## src/rtl/pe_array_flex.sv

```systemverilog
// LANES-wide mixed-radix butterfly array with shared mode, handshake and a mode-switch interlock.
// Modular multiplier is MUL_LAT registers deep; results leave through one registered output stage.
package pe_array_flex_pkg;
  typedef enum logic [2:0] {
    MODE_NTT     = 3'd0,
    MODE_INTT    = 3'd1,
    MODE_CWM     = 3'd2,
    MODE_CODECO1 = 3'd3,
    MODE_CODECO2 = 3'd4,
    MODE_ADDSUB  = 3'd5
  } pe_mode_e;
endpackage

module pe_array_flex
  import pe_array_flex_pkg::*;
#(
  parameter int LANES       = 4,
  parameter int COEFF_WIDTH = 12,
  parameter int Q           = 3329,
  parameter int MUL_LAT     = 3
) (
  input  logic                         clk,
  input  logic                         rst,
  input  pe_mode_e                     mode_i,
  input  logic                         valid_i,
  output logic                         ready_o,
  input  logic [LANES*COEFF_WIDTH-1:0] a_i,
  input  logic [LANES*COEFF_WIDTH-1:0] b_i,
  input  logic [LANES*COEFF_WIDTH-1:0] w_i,
  input  logic [LANES*COEFF_WIDTH-1:0] tf_i,
  output logic [LANES*COEFF_WIDTH-1:0] u_o,
  output logic [LANES*COEFF_WIDTH-1:0] v_o,
  output pe_mode_e                     mode_o,
  output logic                         valid_o,
  output logic                         busy_o
);
  localparam int W  = COEFF_WIDTH;
  localparam int DW = LANES * W;
  localparam int CW = $clog2(MUL_LAT + 2);

  typedef enum logic [1:0] {S_RESET_HOLD, S_IDLE, S_RUN, S_DRAIN} state_e;

  function automatic logic [W-1:0] add_q(input logic [W-1:0] x, input logic [W-1:0] y);
    logic [W:0] s;
    s = {1'b0, x} + {1'b0, y};
    return (s >= (W+1)'(Q)) ? W'(s - (W+1)'(Q)) : s[W-1:0];
  endfunction

  function automatic logic [W-1:0] sub_q(input logic [W-1:0] x, input logic [W-1:0] y);
    return (x >= y) ? (x - y) : W'({1'b0, x} + (W+1)'(Q) - {1'b0, y});
  endfunction

  function automatic logic [W-1:0] half_q(input logic [W-1:0] x);
    logic [W:0] t;
    t = {1'b0, x} + (x[0] ? (W+1)'(Q) : (W+1)'(0));
    return t[W:1];
  endfunction

  function automatic logic [W-1:0] mul_q(input logic [W-1:0] x, input logic [W-1:0] y);
    logic [2*W-1:0] p;
    p = {{W{1'b0}}, x} * {{W{1'b0}}, y};
    return W'(p % (2*W)'(Q));
  endfunction

  state_e          r_state, w_state_nxt;
  pe_mode_e        r_cur, w_mode;
  logic [CW-1:0]   r_cnt, w_cnt_nxt;
  logic            w_acc;

  logic [DW-1:0]   r_p [MUL_LAT];
  logic [DW-1:0]   r_s [MUL_LAT];
  logic            r_v [MUL_LAT];
  pe_mode_e        r_t [MUL_LAT];

  logic [DW-1:0]   w_prod, w_side, w_u_as, w_v_as, w_u_mul, w_v_mul, w_pd, w_sd;
  logic            w_vd, w_emit_as, w_emit_cd, w_emit_mul;
  pe_mode_e        w_td;

  always_comb begin
    w_mode = MODE_ADDSUB;
    case (mode_i)
      MODE_NTT, MODE_INTT, MODE_CWM, MODE_CODECO1, MODE_CODECO2: w_mode = mode_i;
      default: w_mode = MODE_ADDSUB;
    endcase
  end

  always_comb begin
    w_state_nxt = r_state;
    ready_o     = 1'b0;
    if (!rst && r_state != S_RESET_HOLD)
      ready_o = (r_cnt == '0) || (w_mode == r_cur);
    w_acc     = valid_i && ready_o;
    w_cnt_nxt = r_cnt + CW'(w_acc) - CW'(valid_o);
    if (r_state == S_RESET_HOLD)       w_state_nxt = S_IDLE;
    else if (w_cnt_nxt == '0)          w_state_nxt = S_IDLE;
    else if (valid_i && !w_acc)        w_state_nxt = S_DRAIN;
    else                               w_state_nxt = S_RUN;
  end

  always_ff @(posedge clk) begin
    if (rst) begin
      r_state <= S_RESET_HOLD;
      r_cnt   <= '0;
      r_cur   <= MODE_ADDSUB;
    end else begin
      r_state <= w_state_nxt;
      r_cnt   <= w_cnt_nxt;
      if (w_acc) r_cur <= w_mode;
    end
  end

  assign busy_o = (r_cnt != '0);

  for (genvar k = 0; k < LANES; k++) begin : g_lane
    logic [W-1:0] w_a, w_b, w_wsel, w_pl, w_sl;
    logic         w_last_intt;
    assign w_a    = a_i[k*W +: W];
    assign w_b    = b_i[k*W +: W];
    assign w_wsel = (w_mode == MODE_CWM || w_mode == MODE_CODECO2) ? tf_i[k*W +: W] : w_i[k*W +: W];
    // INTT multiplies the difference, so the twiddle product is aligned with the acceptance cycle.
    assign w_prod[k*W +: W] = mul_q((w_mode == MODE_INTT) ? sub_q(w_a, w_b) : w_b, w_wsel);
    assign w_side[k*W +: W] = (w_mode == MODE_INTT) ? half_q(add_q(w_a, w_b)) : w_a;
    assign w_u_as[k*W +: W] = add_q(w_a, w_b);
    assign w_v_as[k*W +: W] = sub_q(w_a, w_b);
    assign w_pl        = r_p[MUL_LAT-1][k*W +: W];
    assign w_sl        = r_s[MUL_LAT-1][k*W +: W];
    assign w_last_intt = (r_t[MUL_LAT-1] == MODE_INTT);
    assign w_u_mul[k*W +: W] = w_last_intt ? w_sl : add_q(w_sl, w_pl);
    assign w_v_mul[k*W +: W] = w_last_intt ? w_pl : sub_q(w_sl, w_pl);
  end

  // CODECO taps the value entering the last multiplier stage to finish one cycle early.
  if (MUL_LAT == 1) begin : g_tap_in
    assign w_pd = w_prod;
    assign w_sd = w_side;
    assign w_vd = w_acc;
    assign w_td = w_mode;
  end else begin : g_tap_pipe
    assign w_pd = r_p[MUL_LAT-2];
    assign w_sd = r_s[MUL_LAT-2];
    assign w_vd = r_v[MUL_LAT-2];
    assign w_td = r_t[MUL_LAT-2];
  end

  always_ff @(posedge clk) begin
    r_p[0] <= w_prod;
    r_s[0] <= w_side;
    for (int unsigned i = 1; i < MUL_LAT; i++) begin
      r_p[i] <= r_p[i-1];
      r_s[i] <= r_s[i-1];
    end
  end

  always_ff @(posedge clk) begin
    if (rst) begin
      for (int unsigned i = 0; i < MUL_LAT; i++) begin
        r_v[i] <= 1'b0;
        r_t[i] <= pe_mode_e'(3'd0);
      end
    end else begin
      r_v[0] <= w_acc;
      r_t[0] <= w_mode;
      for (int unsigned i = 1; i < MUL_LAT; i++) begin
        r_v[i] <= r_v[i-1];
        r_t[i] <= r_t[i-1];
      end
    end
  end

  assign w_emit_as  = w_acc && (w_mode == MODE_ADDSUB);
  assign w_emit_cd  = w_vd && (w_td == MODE_CODECO1 || w_td == MODE_CODECO2);
  assign w_emit_mul = r_v[MUL_LAT-1] &&
                      (r_t[MUL_LAT-1] == MODE_NTT || r_t[MUL_LAT-1] == MODE_INTT ||
                       r_t[MUL_LAT-1] == MODE_CWM);

  always_ff @(posedge clk) begin
    if (rst) begin
      valid_o <= 1'b0;
      u_o     <= '0;
      v_o     <= '0;
      mode_o  <= pe_mode_e'(3'd0);
    end else begin
      valid_o <= w_emit_as || w_emit_cd || w_emit_mul;
      if (w_emit_as) begin
        u_o    <= w_u_as;
        v_o    <= w_v_as;
        mode_o <= MODE_ADDSUB;
      end else if (w_emit_cd) begin
        u_o    <= w_sd;
        v_o    <= w_pd;
        mode_o <= w_td;
      end else if (w_emit_mul) begin
        u_o    <= w_u_mul;
        v_o    <= w_v_mul;
        mode_o <= r_t[MUL_LAT-1];
      end
    end
  end
endmodule

```

## config.mk

```make
export PLATFORM = ihp-sg13g2
export DESIGN_NAME = pe_array_flex
export DESIGN_NICKNAME = d
export VERILOG_FILES = /design/src/rtl/pe_array_flex.sv
export SDC_FILE = /design/constraint.sdc
export NUM_CORES = 2
export LEC_CHECK = 0
export BUFFER_PORTS_ARGS = -buffer_cell sg13g2_buf_2
export CAP_MARGIN = 20
export CORE_UTILIZATION = 60
export DETAILED_ROUTE_END_ITERATION = 8
export HOLD_SLACK_MARGIN = 0.06
export MAX_ROUTING_LAYER = Metal4
export PLACE_DENSITY = 0.79
export REMOVE_ABC_BUFFERS = 1
export SYNTH_ARGS = -nofsm -noshare
export SYNTH_HDL_FRONTEND = slang
export SYNTH_SLANG_ARGS = --single-unit
```

## constraint.sdc

```tcl
create_clock -name clk -period 14.19 [get_ports clk]
set_clock_uncertainty 0.2 [all_clocks]
set_input_delay 0.7095 -clock clk [delete_from_list [all_inputs] [get_ports clk]]
set_output_delay 0.7095 -clock clk [all_outputs]
set_load 0.05 [all_outputs]
```

# == Yosys cells after proc, flatten, opt, wreduce, memory -nomap -nowiden ==
# Memory sizes are Yosys's and may differ from the RTL's.
# Cells that the tools add are included.
# totals
register_bits,108
mem_bits_rw,300
mem_count,4
# mem_list
name,depth,word_bits,read_ports,rd_clocked_by_memory_dff,wr,line_no,rtl
r_p,3,48,3,0,3,70,logic [DW-1:0] r_p [MUL_LAT];
r_s,3,48,3,0,3,71,logic [DW-1:0] r_s [MUL_LAT];
r_t,3,3,3,0,3,73,pe_mode_e r_t [MUL_LAT];
r_v,3,1,3,0,3,72,logic r_v [MUL_LAT];
# op_classes
addsub,46
n_mul,4
div_mod_pow,4
n_lt_le_gt_ge,16
n_eq_ne,13
n_mux,63
n_bitwise,6
reduce_logical,27
# op_table
cell,n
12-bit two-way mux,40
48-bit two-way mux,6
12-bit subtractor,16
12-bit by 12-bit adder with 13-bit output,12
13-bit by 12-bit greater-or-equal comparator with 1-bit output (second input constant),8
12-bit adder (second input constant),8
12-bit greater-or-equal comparator,8
24-bit by 12-bit modulo with 24-bit output (second input constant),4
12-bit by 12-bit multiplier with 24-bit output,4
12-bit subtractor (second input constant),8
3-bit two-way mux,7
3-bit by 2-bit equality test with 1-bit output (second input constant),5
3-bit equality test (second input constant),4
3-bit zero test,4
1-bit two-way mux,10
3-bit by 1-bit equality test with 1-bit output (second input constant),3
1-bit logical OR,7
1-bit logical AND,6
1-bit OR,6
3-bit nonzero test,2
5-bit OR reduction,1
2-bit nonzero test,2
3-bit by 1-bit adder with 3-bit output,1
3-bit equality test,1
5 further kinds,6

# == Depth between registers and ports, before layout ==
# depth
depth_word,12
ltp_mapped,127

# == Worst setup path after synthesis ==
# Ideal clock, no wire load.
# synth_timing
path_kind,in2reg
from,in a_i[0]
to,mem r_p[0][3] (netlist name)
arrival_ns,13.443
path_slack_ns,0.419
cell_stages,118
cell_sequence,buf_16 > nand2b_2 > a21oi_2 > a221oi_1 > buf_4 > o21ai_1 > a221oi_1 > buf_8 > a21o_2 > buf_16 > a221oi_1 > buf_2 > or4_1 > buf_8 > a21o_2 > buf_8 > a21o_2 > buf_4 > [... 82 more ...] > nor3_2 > o21ai_1 > buf_4 > a21o_1 > buf_8 > nor4_2 > o21ai_1 > buf_4 > xor2_1 > and3_1 > buf_4 > o21ai_1 > buf_4 > a21oi_2 > buf_4 > o21ai_1 > a21oi_2 > xor2_1
# synth_rtl
item,line_no,rtl
from (decl),27,"input logic [LANES*COEFF_WIDTH-1:0] a_i,"
to (decl),70,

==> out/qor.csv <==
metric;value;unit
portBuffers;299;
ioPinCount;300;
timing.critical_path.to;r_p[0][42];
vias;117000;
post-route-period-util;0.978;
synthesis.area_per_instance;11.1;sq um
drcViolationCount;0;
syn2layout_area_growth;1.08;%
layout_commonest_cell;sg13g2_buf_1;
worst_pin_slew;641;ps
setup.worst_path.start_class;input pin;
initial_utilization;0.602;
floorplan.core_area;309000;sq um
critical_path_peak_fanout;7;
critical_path_arrival;13850;ps
design.final.nets;17500;
tritoncts_num_sinks;408;
crit_path_end_kind;flip-flop;
cts_htree_levels;3;
cts_max_path_buffers;3;
critPathRequiredTime;14150;ps
gr-total-overflow;0;
synth_warnings;5;
max_fanout_violation_count;2;
route.detailed.vias_per_inst;6.72;
seq_area;20000;sq um
finalHoldViolations;0;
drt-wirelength-per-cell;24.7;microns
grt_util_metal2;0.352;
worst_skew_pair.late_latency;310;ps
violations;fanout limit;
global_route_track_usage_on_metal3;0.230;
synth_top_cell_by_area;sg13g2_dfrbpq_1;
route.final.wire_length;429;mm
worst_setup_path_startpoint;a_i[37];
grt_max_degree;9;
well_tap_count;0;
placed_cell_area;174000;sq um
reg_to_reg_critical_path_endpoint;u_o[19];
initial_antenna_violation_count;0;
slew_viol_final;0;
ant_nets;0;
dp.final_hpwl;339;mm
grt_setup_unrepaired;true;
timing.critical_path.slowest_cell_delay;260;ps
synth_top_flop_cell;sg13g2_dfrbpq_1;
yosys_register_bits;408;
numPlacedInstances;16200;
globalRoute.busiestLayer;Metal2;
drt_first_pass_iters;5;
post-route-cell-area;188000;sq um
maxcap_viol_count;0;
worstRegToRegCells;39;
status;finished, violations left;
multiInputGateArea;137000;sq um
place_ws;-764;ps
critical_path.slowest_cell;sg13g2_a221oi_1;
detailedRoute.firstIterationViolations;10000;
die_x;592;microns
setup_viol;0;
grt_pass1_wl;651;mm
layout.filler_cells;17700;
synthesis.area;186000;sq um
synth_area_leaders;sg13g2_dfrbpq_1 (11%), sg13g2_xnor2_1 (9.3%), sg13g2_o21ai_1 (8.1%);
rows;147;
ff_to_ff_start;r_p[0][109];
regToRegSetupSlack;9180;ps
dieArea;351000;sq um
clk_root_buffer_cell;sg13g2_buf_16;
fmax;0.0720;GHz
layout_min_cycle_time;13880;ps
mostFrequentLayoutCells;sg13g2_buf_1 (1908), sg13g2_nand2_1 (1708), sg13g2_o21ai_1 (1660);
yosysTopAreaCellShare;0.107;
top_cell_by_count_worst_path;sg13g2_o21ai_1;
min_path_type;flip-flop to flip-flop;
synth_cells;16800;
worst_path_class_setup;input pin to flip-flop;
via_count_of_the_first_global_routing_pass;104000;
clock_transition_at_the_register_clock_pins_on_the_worst_setup_and_hold_paths_after_cts;30;ps
setup_ws;307;ps
finalWeightedCongestion;0.731;
die_h;592;microns
yosys.cell_types.count;50;
final-instance-count-excl-fill;17300;
global_route.usage.metal4;0.00788;
ys_seq_area_frac;0.107;
grtUsageTotal;0.199;
tritoncts;built;
slew_headroom;0.744;
drive_above_1_share;0.0767;
numCtsBuffers;61;
## metrics by stage
stage	setup TNS, ps	utilization	hold slack (ps)
floorplan	-128090	-	-16.4
global placement	-11510	0.563	-16.4
finish	0	0.608	45.3
global route	-11210	0.608	68.9
CTS	0	0.584	65.1
detailed placement	-20810	0.563	-15.8
## kinds of logic (layout without fill, tap and decap cells)
kind of cell    count (synthesis)  count (layout)  share of synthesized area
simple gates                 7097            7097                      0.338
flops                         408             408                      0.107
other cells                     1             415                  0.0000390
xor+xnor                     1612            1612                      0.126
buf+inv                      3148            3264                      0.165
mux                           286             286                     0.0281
compound gates               4248            4248                      0.236
## critical path: cells and delay by family
kind / cells / cell delay (ps)
compound gates: 33 / 4470
xor+xnor: 15 / 2430
buf+inv: 20 / 2350
mux: 1 / 160
simple gates: 25 / 3700
## sequential cells by signal (all words and copies together) (netlist names)
register	flops
u_o	48
r_state	2
r_cur	3
v_o	48
r_v	3
r_p	144
r_t	9
r_s	144
mode_o	3
valid_o	1
r_cnt	3
## cells in the mapped netlist, types with 306 or more instances
cell             count
sg13g2_xor2_1      419
sg13g2_a221oi_1    426
sg13g2_a21o_1      515
sg13g2_o21ai_1    1660
sg13g2_and2_1      471
sg13g2_buf_2       700
sg13g2_inv_1       443
sg13g2_a22oi_1     306
sg13g2_nand2_1    1743
sg13g2_nand2b_1    406
sg13g2_buf_1      1315
sg13g2_buf_4       435
sg13g2_nor3_1      540
sg13g2_xnor2_1    1193
sg13g2_a21oi_1    1206
sg13g2_dfrbpq_1    408
sg13g2_nor2_1     1613
sg13g2_nand3_1     575
## layer usage
metal,routed length [microns],share of wire
Metal3,185000,0.43
Metal5,0,0
Metal2,204000,0.48
Metal4,39700,0.093
## layout make-up
class / instances / area share
clock inverter: 2 / 0.0000578
multi-input combinational: 13200 / 0.725
antenna: 7 / 0.000202
timing repair buffer: 2726 / 0.123
sequential: 408 / 0.106
tie: 408 / 0.0157
clock buffer: 66 / 0.0159
inverter: 470 / 0.0141
## worst min path at each step
stage	from	to	slack [ps]	cells past startpoint
floorplan	r_p[0][0]	r_p[0][48]	-20	0
global placement	r_s[0][2]	r_s[0][50]	-20	0
detailed placement	r_p[0][5]	r_p[0][53]	-20	0
CTS	r_s[0][83]	r_s[0][131]	70	0
global route	r_p[0][68]	r_p[0][116]	70	0
finish	r_p[0][68]	r_p[0][116]	50	0
## repair_timing
| action | 4_1_cts | 5_1_grt |
|---|---|---|
| setup buffers | 43 | 812 |
| endpoints found under the setup margin | 33 | 48 |
| endpoints found under the hold margin | 186 | 0 |
| resized for setup | 9 | 323 |
| pin swaps | 27 | 561 |
| hold buffers | 186 | 0 |
Power is not shown: default switching activity piles up to over one toggle a cycle in this logic, so the estimate is an artifact.
